===== config.mk =====
export PLATFORM = ihp-sg13g2
export DESIGN_NAME = feature_lut_loader
export DESIGN_NICKNAME = d
export VERILOG_FILES = /design/src/rtl/feature_lut_loader.sv
export SDC_FILE = /design/constraint.sdc
export NUM_CORES = 1
export LEC_CHECK = 0
export ABC_AREA = 1
export BUFFER_PORTS_ARGS = -buffer_cell sg13g2_buf_2
export CORE_MARGIN = 22
export CORE_UTILIZATION = 55
export CTS_CLUSTER_SIZE = 4
export DETAILED_ROUTE_END_ITERATION = 6
export GPL_ROUTABILITY_DRIVEN = 0
export PLACE_DENSITY = 0.81
export RECOVER_POWER = 50
export SYNTH_ARGS = -nofsm -noshare
export SYNTH_HDL_FRONTEND = slang
export SYNTH_SLANG_ARGS = --single-unit

===== constraint.sdc =====
create_clock -name clk -period 4.1 [get_ports clk]
set_input_delay 0.82 -clock clk [delete_from_list [all_inputs] [get_ports clk]]
set_output_delay 0.82 -clock clk [all_outputs]
set_load 0.01 [all_outputs]

===== src/rtl/feature_lut_loader.sv =====
// Byte-stream to 32-bit LUT word loader: packs bytes little-endian and writes consecutive words.
// Optional running word checksum enabled by defining LUT_LOADER_CHECKSUM_EN.
module feature_lut_loader #(
    parameter int unsigned ADDR_WIDTH = 17,
    parameter int unsigned DATA_WIDTH = 32
) (
    input  logic                  clk,
    input  logic                  rst_n,
    input  logic                  start_i,
    input  logic                  abort_i,
    input  logic [ADDR_WIDTH-1:0] base_addr_i,
    input  logic [ADDR_WIDTH:0]   word_count_i,
    input  logic [7:0]            in_data_i,
    input  logic                  in_valid_i,
    output logic                  in_ready_o,
    output logic                  mem_we_o,
    output logic [ADDR_WIDTH-1:0] mem_addr_o,
    output logic [DATA_WIDTH-1:0] mem_wdata_o,
    output logic                  busy_o,
    output logic                  done_o,
    output logic [DATA_WIDTH-1:0] checksum_o
);

    typedef enum logic {StIdle, StLoad} state_e;

    state_e                state_q, state_d;
    logic [1:0]            lane_q, lane_d;
    logic [ADDR_WIDTH:0]   idx_q, idx_d;
    logic [ADDR_WIDTH:0]   count_q, count_d;
    logic [ADDR_WIDTH-1:0] base_q, base_d;
    logic [23:0]           byte_buf_q, byte_buf_d;
    logic                  mem_we_q, mem_we_d;
    logic [ADDR_WIDTH-1:0] mem_addr_q, mem_addr_d;
    logic [DATA_WIDTH-1:0] mem_wdata_q, mem_wdata_d;
    logic                  done_q, done_d;

    logic                  accept;
    logic                  word_fire;
    logic                  last_word;
    logic [DATA_WIDTH-1:0] packed_word;

    assign accept      = (state_q == StLoad) && in_valid_i;
    // Abort wins over a completing fourth byte.
    assign word_fire   = accept && (lane_q == 2'd3) && !abort_i;
    assign last_word   = word_fire && ((idx_q + 1'b1) == count_q);
    assign packed_word = {in_data_i, byte_buf_q};

    always_ff @(posedge clk or negedge rst_n) begin
        if (!rst_n) begin
            state_q <= StIdle;
        end else begin
            state_q <= state_d;
        end
    end

    always_comb begin
        state_d = state_q;
        unique case (state_q)
            StIdle: if (start_i && (word_count_i != '0)) state_d = StLoad;
            StLoad: if (abort_i || last_word) state_d = StIdle;
            default: state_d = StIdle;
        endcase
    end

    always_comb begin
        busy_o     = (state_q == StLoad);
        in_ready_o = (state_q == StLoad);
    end

    always_comb begin
        lane_d      = lane_q;
        idx_d       = idx_q;
        count_d     = count_q;
        base_d      = base_q;
        byte_buf_d  = byte_buf_q;
        mem_we_d    = 1'b0;
        mem_addr_d  = mem_addr_q;
        mem_wdata_d = mem_wdata_q;
        done_d      = 1'b0;
        if (state_q == StIdle) begin
            if (start_i) begin
                base_d  = base_addr_i;
                count_d = word_count_i;
                lane_d  = 2'd0;
                idx_d   = '0;
                done_d  = (word_count_i == '0);
            end
        end else if (abort_i) begin
            lane_d = 2'd0;
        end else if (accept) begin
            if (lane_q == 2'd3) begin
                lane_d      = 2'd0;
                idx_d       = idx_q + 1'b1;
                mem_we_d    = 1'b1;
                mem_addr_d  = base_q + idx_q[ADDR_WIDTH-1:0];
                mem_wdata_d = packed_word;
                done_d      = last_word;
            end else begin
                lane_d = lane_q + 2'd1;
                case (lane_q)
                    2'd0:    byte_buf_d[7:0]   = in_data_i;
                    2'd1:    byte_buf_d[15:8]  = in_data_i;
                    default: byte_buf_d[23:16] = in_data_i;
                endcase
            end
        end
    end

    always_ff @(posedge clk or negedge rst_n) begin
        if (!rst_n) begin
            lane_q      <= 2'd0;
            idx_q       <= '0;
            count_q     <= '0;
            base_q      <= '0;
            byte_buf_q  <= '0;
            mem_we_q    <= 1'b0;
            mem_addr_q  <= '0;
            mem_wdata_q <= '0;
            done_q      <= 1'b0;
        end else begin
            lane_q      <= lane_d;
            idx_q       <= idx_d;
            count_q     <= count_d;
            base_q      <= base_d;
            byte_buf_q  <= byte_buf_d;
            mem_we_q    <= mem_we_d;
            mem_addr_q  <= mem_addr_d;
            mem_wdata_q <= mem_wdata_d;
            done_q      <= done_d;
        end
    end

    assign mem_we_o    = mem_we_q;
    assign mem_addr_o  = mem_addr_q;
    assign mem_wdata_o = mem_wdata_q;
    assign done_o      = done_q;

`ifdef LUT_LOADER_CHECKSUM_EN
    logic [DATA_WIDTH-1:0] csum_q;

    always_ff @(posedge clk or negedge rst_n) begin
        if (!rst_n) begin
            csum_q <= '0;
        end else if ((state_q == StIdle) && start_i) begin
            csum_q <= '0;
        end else if (word_fire) begin
            csum_q <= csum_q + packed_word;
        end
    end

    assign checksum_o = csum_q;
`else
    assign checksum_o = '0;
`endif

endmodule


# == Yosys cells after proc, flatten, opt, wreduce, memory -nomap -nowiden ==
# Index checks and enable logic that the tools add are counted.
# totals
register_bits,131
inputBits,48
wordCells,67
out_inout_bits,85
# classes
n_addsub,3
bitwise,4
n_reduce_logical,19
muxes,22
n_eq_ne,7
# op_table
operator,count
18-bit two-way mux,5
18-bit by 1-bit adder with 18-bit output (second input constant),1
18-bit == test,1
18-bit logical NOT,1
18-bit nonzero test,1
17-bit adder,1
5-bit AND reduction,3
1-bit two-way mux,11
2-bit two-way mux,5
4-bit AND reduction,2
1-bit logical AND,5
2-bit by 1-bit inequality test with 1-bit output (second input constant),2
1-bit NOT,4
2-bit AND reduction,2
3-bit by 2-bit inequality test with 1-bit output (second input constant),1
2-bit by 1-bit adder with 2-bit output (second input constant),1
2-bit by 1-bit == test with 1-bit output (second input constant),1
2-bit == test (second input constant),1
2-bit logical NOT,1
2-bit inequality test (second input constant),1
1-bit case mux with 2 select lines,1
2-bit nonzero test,1
2-bit OR reduction,1
1-bit logical NOT,1
1-bit logical OR,1

# == Logic depth before layout (Yosys ltp) ==
# Gate-level depths: netlist (run 1).
# logic_depth
depth_word,8
mapped_depth,21
ltp_nobuf,20

# == Worst setup path after synthesis (run 1) ==
# OpenSTA, ideal clock, no wires.
# synth_timing
path_kind,input -> register
start,input in_valid_i
end,"register state_q, in the netlist busy_o"
cell_stages,13
slack_ps,1895
t_required_ps,3980
arrival_time_ps,2085
setup_ps,120
path_buffers,1
path_cell_list,nand2_1 > nor2_1 > nand2_1 > buf_1 > nor3_1 > nand3_1 > nor4_1 > and3_1 > nand4_1 > nor4_2 > nand4_1 > nand3_1 > nand2_1
# synth_via
elab_chain_cells,7
# synth_lines
element,line,rtl
from (decl),14,"input logic in_valid_i,"
1-bit logical AND,42,assign accept = (state_q == StLoad) && in_valid_i;
1-bit logical AND (2 in series),44,assign word_fire = accept && (lane_q == 2'd3) && !abort_i;
1-bit logical AND,45,assign last_word = word_fire && ((idx_q + 1'b1) == count_q);
1-bit logical OR,60,StLoad: if (abort_i || last_word) state_d = StIdle;
1-bit two-way mux,60,
1-bit case mux with 2 select lines,58,unique case (state_q)
net state_d,26,"state_e state_q, state_d;"
to (signal assigned),50,state_q <= StIdle;
to (signal assigned),52,state_q <= state_d;
to (decl),26,
# The timed path passes the listed nets, and every way through them passes these cells.
# A chain may end at the register's enable or synchronous reset.

# == Worst setup path after layout (run 1) ==
# layout_timing
start,register idx_q[0]
end,"register state_q, in the netlist busy_o"
# layout_via
elab_chain_cells,6
# layout_lines
element,line,rtl
from (decl),28,"logic [ADDR_WIDTH:0] idx_q, idx_d;"
from (signal assigned),122,idx_q <= idx_d;
18-bit by 1-bit adder with 18-bit output,45,
18-bit == test,45,
1-bit logical AND,45,
1-bit logical OR,60,
1-bit two-way mux,60,
1-bit case mux with 2 select lines,58,
net state_d,26,
# The timed path passes the listed nets, and every way through them passes these cells.

==> results of run 1 <==
how the worst max path moves through the flow:
stage	from	endpoint
final	idx_q[0]$_DFFE_PN0P_	busy_o$_DFF_PN0_
after global placement	in_valid_i	busy_o$_DFF_PN0_
after floorplan	in_valid_i	busy_o$_DFF_PN0_
after global routing	idx_q[0]$_DFFE_PN0P_	busy_o$_DFF_PN0_
after CTS	idx_q[0]$_DFFE_PN0P_	busy_o$_DFF_PN0_
after detailed placement	in_valid_i	busy_o$_DFF_PN0_
logic make-up (layout without fill, tap and decap cells):
family | count (synthesis) | after routing | synth area share
DFF | 131 | 131 | 0.567
muxes | 46 | 46 | 0.0737
and+or+nand+nor | 222 | 222 | 0.158
buffers and inverters | 118 | 261 | 0.0712
AOI/OAI and AO/OA | 96 | 96 | 0.0769
other | 1 | 32 | 0.000641
xor gates and xnor gates | 41 | 41 | 0.0526
stage by stage:
| stage | hold slack [ns] | cell area, um2 | std cells | setup slack (ns) |
|---|---|---|---|---|
| after floorplan | 0.268 | 11500 | 686 | 1.89 |
| after global placement | 0.277 | 12300 | 777 | 1.71 |
| after detailed placement | 0.284 | 12300 | 777 | 1.63 |
| after CTS | 0.288 | 13900 | 829 | 1.64 |
| after global routing | 0.305 | 13800 | 829 | 1.40 |
| final | 0.288 | 13800 | 829 | 1.58 |
cells in the final DEF (no fill, tap or decap), drive strengths merged:
cell type,count
inv,61
nor3,3
and3,1
dfrbpq,131
a21oi,35
nand3,21
nand2,130
o21ai,61
nor4,5
mux2,46
tielo,32
nand4,5
xor2,15
nor2,33
xnor2,26
nand2b,24
buf,200
power by group through the flow:
stage / logic, mW / clock network, mW / registers [mW]
2_1_floorplan: 0.232 / 0 / 2.19
3_3_place_gp: 0.397 / 0 / 2.19
3_5_place_dp: 0.411 / 0 / 2.20
4_1_cts: 0.427 / 1.64 / 2.19
5_1_grt: 0.465 / 1.70 / 2.21
6_report: 0.418 / 1.63 / 2.19
layout make-up:
class | instances | area [um2] | area share
Multi-Input combinational cell | 405 | 4090 | 0.296
Sequential cell | 131 | 6420 | 0.464
Tie cell | 32 | 232 | 0.0168
Inverter | 58 | 316 | 0.0228
Clock buffer | 49 | 1500 | 0.109
Timing Repair Buffer | 151 | 1250 | 0.0906
Clock inverter | 3 | 16.3 | 0.00118
critical path, stage by stage, from the launching register on:
cell      delay [ns]
dfrbpq_1        0.29
nand3_1         0.22
nor2_2          0.14
nand3_1         0.17
nand2b_2        0.17
nand2b_2        0.14
nor2_2          0.09
nand3_1         0.16
nor2_2          0.11
nand2_2         0.08
nor2_2          0.08
nand2_2         0.07
nor2_2          0.08
nand2_1         0.07
xor2_1          0.12
xor2_1          0.14
nand4_1         0.15
nand3_1         0.07
nand2_1         0.05
metal layers:
| layer | global-route usage | share of wire | vias to the layer above |
|---|---|---|---|
| Metal5 | 0 | 0.00057 | - |
| Metal4 | 0 | 0.022 | 4 |
| Metal3 | 0.131 | 0.42 | 94 |
| Metal2 | 0.224 | 0.56 | 2281 |
| Metal1 | - | - | 2522 |
registers in the layout, indices dropped and copies added (netlist names), 2 cells and up:
register / cells
mem_wdata_o: 32
lane_q: 2
mem_addr_o: 17
count_q: 18
base_q: 17
idx_q: 18
byte_buf_q: 24
==> impl_metrics.py, run 1 <==
metrics = {
    "status": {
        "status": "finished with violations",
        "violations": "fanout limit",
    },
    "final_layout": {
        "synthToLayoutAreaGrowth_pct": 22.2,
        "postLayoutCoreUtil": 0.691,
        "n_antenna_cell": 0,
        "drive_gt1_frac": 0.175,
        "n_fill_cell": 910,
        "nets": 876,
    },
    "min_path": {
        "worst_hold_path_type": "reg2reg",
        "min_to": "mem_wdata_o[29]$_DFFE_PN0P_",
        "worstHoldPathCells": 2,
        "worstHoldStart": "mem_wdata_o[29]$_DFFE_PN0P_",
    },
    "power_and_ir_drop": {
        "switching_share": 0.190,
        "pwr-share-seq": 0.517,
        "peakVddDrop_v": 0.00431,
        "p_int_mw": 3.43,
        "p_leak_nw": 491,
        "p_comb_frac": 0.099,
        "p_sw_mw": 0.804,
        "p_per_area_mw_per_mm2": 306,
        "fin_total_pwr_mw": 4.24,
        "clkPwrFrac": 0.385,
    },
    "clock_network": {
        "cts_setup_buffers": 0,
        "cts_resized": 0,
        "hold_buffers": 0,
        "clkTransAtPathRegs_ns": 0.02,
        "clock-sinks": 131,
        "cts-root-buf": "buf_8",
        "htree_levels": 5,
        "cts_inserted_buffers": 49,
        "clockBufferDepth": 3,
        "clock_latency_ns": 0.37,
        "cts_tree": "done",
    },
    "setup_path": {
        "critPathRequiredTime_ns": 4.34,
        "cp-end-kind": "flip-flop",
        "r2r_start": "idx_q[0]$_DFFE_PN0P_",
        "cp-start-kind": "flip-flop",
        "crit_fanout": 8,
        "arrival_ns": 2.76,
        "ff2ff_path_depth": 18,
        "path_class": "reg2reg",
        "r2r-end": "busy_o$_DFF_PN0_",
        "r2r_slack_ns": 1.58,
    },
    "floorplan": {
        "initial_core_util": 0.566,
        "coreArea_mm2": 0.0200,
        "taps": 0,
        "die_w_um": 187,
        "dieArea_mm2": 0.0351,
        "fp.dieH_um": 187,
        "fp-row-count": 37,
        "pin_count": 133,
    },
    "sta": {
        "maxSlewHeadroom": 0.892,
        "max_freq_ghz": 0.397,
        "grt_setup_unrepaired": "false",
        "fin_skew_ns": 0.0120,
        "tns_ns": 0,
        "min_period_ns": 2.52,
        "max_slew.worst_pin.slew_ns": 0.271,
        "setup_viol": 0,
        "drv_fanout": 1,
        "drv_slew": 0,
        "finalHoldViolCount": 0,
        "post-route-period-util": 0.614,
    },
    "synth": {
        "synthTopCellsByCount": "131 x dfrbpq_1, 128 x nand2_1, 61 x o21ai_1",
        "yosys_warnings": 1,
        "ys.flop_type": "dfrbpq_1",
        "seq_area_frac_synth": 0.567,
        "synth.cell_area_mm2": 0.0113,
        "synth.area.top_cells": "dfrbpq_1 57%, nand2_1 8.2%, mux2_1 7.4%",
        "synth_seq_cells": 131,
        "yosysMostFrequentCell": "dfrbpq_1",
        "synthCells": 655,
        "syn_avg_cell_area_um2": 17.3,
        "yosysTopAreaCell": "dfrbpq_1",
        "synth_top_area_share": 0.567,
        "synth_cell_types": 23,
    },
    "route": {
        "drc_errors": 0,
        "routedWlPerCell_um": 27.4,
        "wl_metal4_um": 495,
        "vias_per_cell": 5.91,
        "antenna_left": 0,
        "drt-pass1-iter-count": 4,
        "vias": 4901,
        "wl_metal2_um": 12600,
        "wl_um": 22700,
        "metal3_length_um": 9570,
        "first_iter_violations": 212,
    },
    "flow_run": {
        "max_cap_violations": 0,
    },
    "placed_design": {
        "port_buffers": 100,
        "hpwlAfterDp_um": 16800,
    },
    "grt": {
        "grt_pass1_wl_um": 35000,
        "grt_max_degree": 17,
        "first_global_vias": 5092,
        "grt-ovfl-total": 0,
        "grt_usage": 0.0862,
        "antenna_found_initial": 0,
    },
}
No activity file was read; power rests on OpenSTA's default activity.
==> run 2, diff against run 1 <==
- CORE_UTILIZATION: 55 -> 50
- PLACE_DENSITY: 0.81 -> 0.78
- clock period: 4.1 -> 2.25 ns (I/O delays scaled with it)
==> run 2 against run 1 <==
Against the previous run: the run still ends with fanout limit unresolved; global-route usage shrank 0.54 points; via count grew 1.9%; clock power grew 82%; total power grew 82%; register-to-register slack lost 1.5 ns; clock-buffer cell count is the same; cell area grew 1.7%; non-clock buffer count grew 27; critical path depth is the same; clock skew shrank 0.0015 ns; setup slack lost 1.5 ns; sequential power grew 82%; critical endpoint unchanged; largest cell class unchanged; largest power group unchanged.
==> impl_metrics.py, run 2 (synthesis gave the netlist of run 1 again) <==
metrics = {
    "status": {
        "status": "finished with violations",
        "violations": "fanout limit",
    },
    "clock_network": {
        "cts_tree": "done",
        "clkTransAtPathRegs_ns": 0.03,
        "clock-sinks": 131,
        "clockBufferDepth": 3,
        "clock_latency_ns": 0.37,
        "htree_levels": 5,
        "cts_inserted_buffers": 49,
        "cts-root-buf": "buf_8",
    },
    "setup_path": {
        "ff2ff_path_depth": 18,
        "path_class": "reg2reg",
        "critPathRequiredTime_ns": 2.49,
        "r2r_start": "idx_q[0]$_DFFE_PN0P_",
        "cp-end-kind": "flip-flop",
        "arrival_ns": 2.37,
        "r2r-end": "busy_o$_DFF_PN0_",
        "crit_fanout": 4,
        "r2r_slack_ns": 0.12,
        "cp-start-kind": "flip-flop",
    },
    "final_layout": {
        "n_fill_cell": 1070,
        "multi_input_area_mm2": 0.00410,
        "drive_gt1_frac": 0.182,
        "largest_reg_flops": 32,
        "synthToLayoutAreaGrowth_pct": 24.2,
        "final_cell_mix": "128 x dfrbpq_1, 127 x nand2_1, 91 x buf_2, 86 x buf_1",
        "register_area_mm2": 0.00642,
        "n_antenna_cell": 0,
        "nets": 903,
        "fin_cells": 856,
        "final_common_cell": "dfrbpq_1",
    },
    "min_path": {
        "worstHoldPathCells": 3,
        "min_to": "base_q[14]$_DFFE_PN0P_",
        "worstHoldStart": "base_addr_i[14]",
        "worst_hold_path_type": "in2reg",
    },
    "sta": {
        "max_freq_ghz": 0.469,
        "tns_ns": 0,
        "drv_fanout": 1,
        "whs_ns": 0.266,
        "setup_viol": 0,
        "maxSlewHeadroom": 0.868,
        "post-route-period-util": 0.947,
        "min_period_ns": 2.13,
        "finalHoldViolCount": 0,
        "fin_skew_ns": 0.0106,
        "max_slew.worst_pin.slew_ns": 0.331,
        "grt_setup_unrepaired": "true",
        "drv_slew": 0,
    },
    "floorplan": {
        "initial_core_util": 0.511,
        "dieArea_mm2": 0.0378,
        "fp-row-count": 39,
        "pin_count": 133,
        "taps": 0,
        "coreArea_mm2": 0.0221,
        "die_w_um": 194,
        "fp.dieH_um": 194,
    },
    "grt": {
        "antenna_found_initial": 0,
        "grt_max_degree": 17,
        "grt-ovfl-total": 0,
        "grt_usage": 0.0808,
        "grt_pass1_wl_um": 35600,
        "first_global_vias": 5153,
    },
    "placed_design": {
        "placed_cells": 780,
        "port_buffers": 100,
        "hpwlAfterDp_um": 17500,
    },
    "route": {
        "drc_errors": 0,
        "vias_per_cell": 5.84,
        "vias": 4995,
        "metal3_length_um": 9700,
        "drt-pass1-iter-count": 4,
        "wl_metal2_um": 12400,
        "first_iter_violations": 262,
        "wl_um": 23000,
        "wl_metal4_um": 813,
        "antenna_left": 0,
        "routedWlPerCell_um": 26.8,
    },
    "power_and_ir_drop": {
        "p_leak_nw": 614,
        "p_per_area_mw_per_mm2": 548,
        "peakVddDrop_v": 0.00698,
    },
    "flow_run": {
        "max_cap_violations": 0,
    },
}
run 2: repair_timing:
| action | in CTS | in global routing |
|---|---|---|
| setup buffers | 0 | 25 |
| resized for setup | 0 | 5 |
| hold buffers | 0 | 0 |
| setup endpoints to repair | 0 | 4 |
run 2: worst max-delay path, cell delays in order, from the launching register on:
cell and delay, ns:
dfrbpq_2 0.19, nand3_1 0.12, nor2_2 0.10, nand3_1 0.10, nand2b_2 0.13, nand2b_2 0.12
nor2_2 0.08, nand3_1 0.16, nor2_2 0.12, nand2_2 0.08, nor2_2 0.08, nand2_2 0.06
nor2_2 0.09, nand2_2 0.06, xor2_1 0.12, xor2_1 0.15, nand4_1 0.13, nand3_1 0.06
nand2_1 0.04
run 2: where the power goes:
group	internal [mW]	switching, mW
logic	0.351	0.403
clock network	2.11	0.859
registers	3.80	0.187
run 2: worst max path at each step:
stage / start / endpoint / slack [ns] / cells after the start
finish: idx_q[0]$_DFFE_PN0P_ / busy_o$_DFF_PN0_ / 0.12 / 18
global route: idx_q[0]$_DFFE_PN0P_ / busy_o$_DFF_PN0_ / -0.06 / 18
CTS: idx_q[1]$_DFFE_PN0P_ / busy_o$_DFF_PN0_ / 0.004 / 18
detailed placement: idx_q[1]$_DFFE_PN0P_ / busy_o$_DFF_PN0_ / 0.06 / 18
global placement: idx_q[1]$_DFFE_PN0P_ / busy_o$_DFF_PN0_ / 0.13 / 18
floorplan: idx_q[0]$_DFFE_PN0P_ / busy_o$_DFF_PN0_ / 0.14 / 19
run 2: stage by stage:
step                       util  instance area (um2)  worst slack, ns  power [mW]
after floorplan               -                11500            0.139        4.41
after CTS                 0.627                13900          0.00435        7.73
after detailed placement  0.558                12400           0.0572        4.76
after global routing      0.635                14100          -0.0635        7.97
final                     0.635                14100            0.120        7.71
after global placement    0.558                12400            0.129        4.71
run 2: routing by layer:
layer	vias to the layer above	GRT usage	share of wire
Metal1	2574	-	-
Metal2	2302	0.209	0.54
Metal3	119	0.122	0.42
Metal4	0	0.00186	0.035
Metal5	-	0	0
run 2: layout make-up:
type | instances | area share
Multi-Input combinational cell | 405 | 0.292
Inverter | 58 | 0.0225
Clock buffer | 49 | 0.107
Sequential cell | 131 | 0.457
Timing Repair Buffer | 178 | 0.104
Clock inverter | 3 | 0.00116
Tie cell | 32 | 0.0165
==> run 3, diff against run 2 <==
- PLACE_DENSITY: 0.78 -> 0.81
==> run 3 against run 2 <==
Against the previous run: the flow still finishes with violations (fanout limit); largest power group unchanged; critical path type unchanged; total power decreased by 0.85%; critical endpoint unchanged; global-route usage down 0.63 points; sequential cell count stayed put.
==> impl_metrics.py, run 3 (synthesis gave the netlist of run 1 again) <==
metrics = {
    "floorplan": {
        "dieArea_mm2": 0.0378,
        "die_w_um": 194,
        "initial_core_util": 0.511,
        "pin_count": 133,
        "fp-row-count": 39,
        "taps": 0,
        "coreArea_mm2": 0.0221,
        "fp.dieH_um": 194,
    },
    "sta": {
        "drv_fanout": 1,
        "grt_setup_unrepaired": "true",
        "max_freq_ghz": 0.451,
        "finalHoldViolCount": 0,
        "max_slew.worst_pin.slew_ns": 0.446,
        "maxSlewHeadroom": 0.822,
        "drv_slew": 0,
        "post-route-period-util": 0.985,
        "fin_skew_ns": 0.0125,
        "min_period_ns": 2.22,
        "setup_viol": 0,
        "fin_ws_ns": 0.0340,
    },
    "setup_path": {
        "crit_slowest_cell": "dfrbpq_2",
        "cp-start-kind": "flip-flop",
        "r2r_slack_ns": 0.03,
        "ff2ff_path_depth": 18,
        "arrival_ns": 2.46,
        "path_delay_family": "simple AND/OR/NAND/NOR gates",
        "critPathRequiredTime_ns": 2.49,
        "crit_fanout": 3,
        "worst-path-buf-inv": 0,
        "path_class": "reg2reg",
        "cp-end-kind": "flip-flop",
        "crit_chain": "nand3_1, nor2_2, nand3_1, nand2b_2, nand2b_2, nor2_2, nand3_1, nor2_2, nand2_2, nor2_2, nand2_2, nor2_2, nand2_2, xor2_1, xor2_1, nand4_1, nand3_1, nand2_1",
        "cp_slowest_stage_delay_ns": 0.19,
        "r2r_start": "idx_q[0]$_DFFE_PN0P_",
        "crit_top_cell": "nor2_2",
        "r2r-end": "busy_o$_DFF_PN0_",
    },
    "power_and_ir_drop": {
        "clkPwrFrac": 0.385,
        "p_sw_mw": 1.39,
        "p_per_area_mw_per_mm2": 548,
        "p_comb_frac": 0.096,
        "pwr-share-seq": 0.520,
        "switching_share": 0.182,
        "peakVddDrop_v": 0.00763,
        "p_leak_nw": 626,
        "p_int_mw": 6.25,
    },
    "clock_network": {
        "cts_inserted_buffers": 49,
        "hold_buffers": 0,
        "clock_latency_ns": 0.37,
        "htree_levels": 5,
        "clockBufferDepth": 3,
        "clock-sinks": 131,
        "clkTransAtPathRegs_ns": 0.02,
        "cts-root-buf": "buf_8",
        "cts_tree": "done",
    },
    "final_layout": {
        "synthToLayoutAreaGrowth_pct": 23.2,
        "final_cell_mix": "129 x dfrbpq_1, 127 x nand2_1, 84 x buf_1, 83 x buf_2",
        "drive_gt1_frac": 0.172,
        "largest_reg_flops": 32,
        "fin_area_mm2": 0.0139,
        "n_fill_cell": 1040,
        "final_common_cell": "dfrbpq_1",
        "n_antenna_cell": 0,
        "nets": 892,
    },
    "route": {
        "antenna_left": 0,
        "wl_um": 21000,
        "drc_errors": 0,
        "routedWlPerCell_um": 24.9,
        "vias": 4730,
        "drt-pass1-iter-count": 4,
        "vias_per_cell": 5.60,
        "first_iter_violations": 215,
    },
    "grt": {
        "grt_usage": 0.0745,
        "grt_pass1_wl_um": 32700,
        "antenna_found_initial": 0,
        "grt_max_degree": 17,
        "first_global_vias": 4946,
        "grt-ovfl-total": 0,
    },
    "placed_design": {
        "hpwlAfterDp_um": 16000,
        "dpl-instance-area_mm2": 0.0124,
        "port_buffers": 100,
        "dp_slack_ns": 0.0256,
    },
    "min_path": {
        "min_to": "base_q[10]$_DFFE_PN0P_",
        "worstHoldStart": "base_addr_i[10]",
        "worstHoldPathCells": 3,
        "worst_hold_path_type": "in2reg",
    },
    "status": {
        "status": "finished with violations",
        "violations": "fanout limit",
    },
    "flow_run": {
        "max_cap_violations": 0,
    },
}
==> run 3: layer usage <==
metal / track usage / part of all wire / wire length, um
Metal2: 0.186 / 0.54 / 11400
Metal3: 0.118 / 0.43 / 9030
Metal4: 0.00198 / 0.030 / 630
Metal5: 0 / 0 / 0
==> run 3: tightest hold or removal path, stage by stage <==
cell     delay [ns]
buf_2          0.05
nor2_1         0.03
a21oi_1        0.03
==> run 3: how the worst max path moves through the flow <==
| stage | slack (ns) | cells past startpoint | to | start |
|---|---|---|---|---|
| final | 0.03 | 18 | busy_o$_DFF_PN0_ | idx_q[0]$_DFFE_PN0P_ |
| after global routing | -0.12 | 18 | busy_o$_DFF_PN0_ | idx_q[0]$_DFFE_PN0P_ |
| after CTS | 0.02 | 18 | busy_o$_DFF_PN0_ | idx_q[2]$_DFFE_PN0P_ |
| after detailed placement | 0.03 | 18 | busy_o$_DFF_PN0_ | idx_q[2]$_DFFE_PN0P_ |
| after global placement | 0.18 | 13 | busy_o$_DFF_PN0_ | in_valid_i |
| after floorplan | 0.14 | 19 | busy_o$_DFF_PN0_ | idx_q[0]$_DFFE_PN0P_ |
==> run 3: layout make-up <==
| class | count | area [um2] | area share |
|---|---|---|---|
| sequential | 131 | 6420 | 0.461 |
| multi-input combinational | 405 | 4090 | 0.293 |
| clock buffer | 49 | 1500 | 0.108 |
| timing repair buffer | 167 | 1360 | 0.0977 |
| inverter | 58 | 316 | 0.0226 |
| tie | 32 | 232 | 0.0167 |
| clock inverter | 3 | 16.3 | 0.00117 |
==> run 3: power by group through the flow <==
stage / sequential (mW) / clock (mW) / combinational [mW]
2_1_floorplan: 3.99 / 0 / 0.423
3_3_place_gp: 3.98 / 0 / 0.719
3_5_place_dp: 3.99 / 0 / 0.739
4_1_cts: 3.98 / 2.96 / 0.752
5_1_grt: 4.01 / 3.08 / 0.823
6_report: 3.97 / 2.94 / 0.732
==> run 3: what timing repair did <==
| action | 4_1_cts | 5_1_grt |
|---|---|---|
| resized for setup | 0 | 4 |
| setup endpoints to repair | 0 | 4 |
| setup buffers | 0 | 13 |
==> run 3: per-stage QoR <==
step                TNS [ns]  instances  utilization  hold slack, ns  total power, mW
finish                     0        845        0.630           0.259             7.64
global route          -0.244        845        0.630           0.227             7.91
CTS                        0        832        0.627           0.235             7.69
detailed placement         0        780        0.558           0.281             4.73
global placement           0        780        0.558           0.277             4.70
floorplan                  0        686            -           0.268             4.41
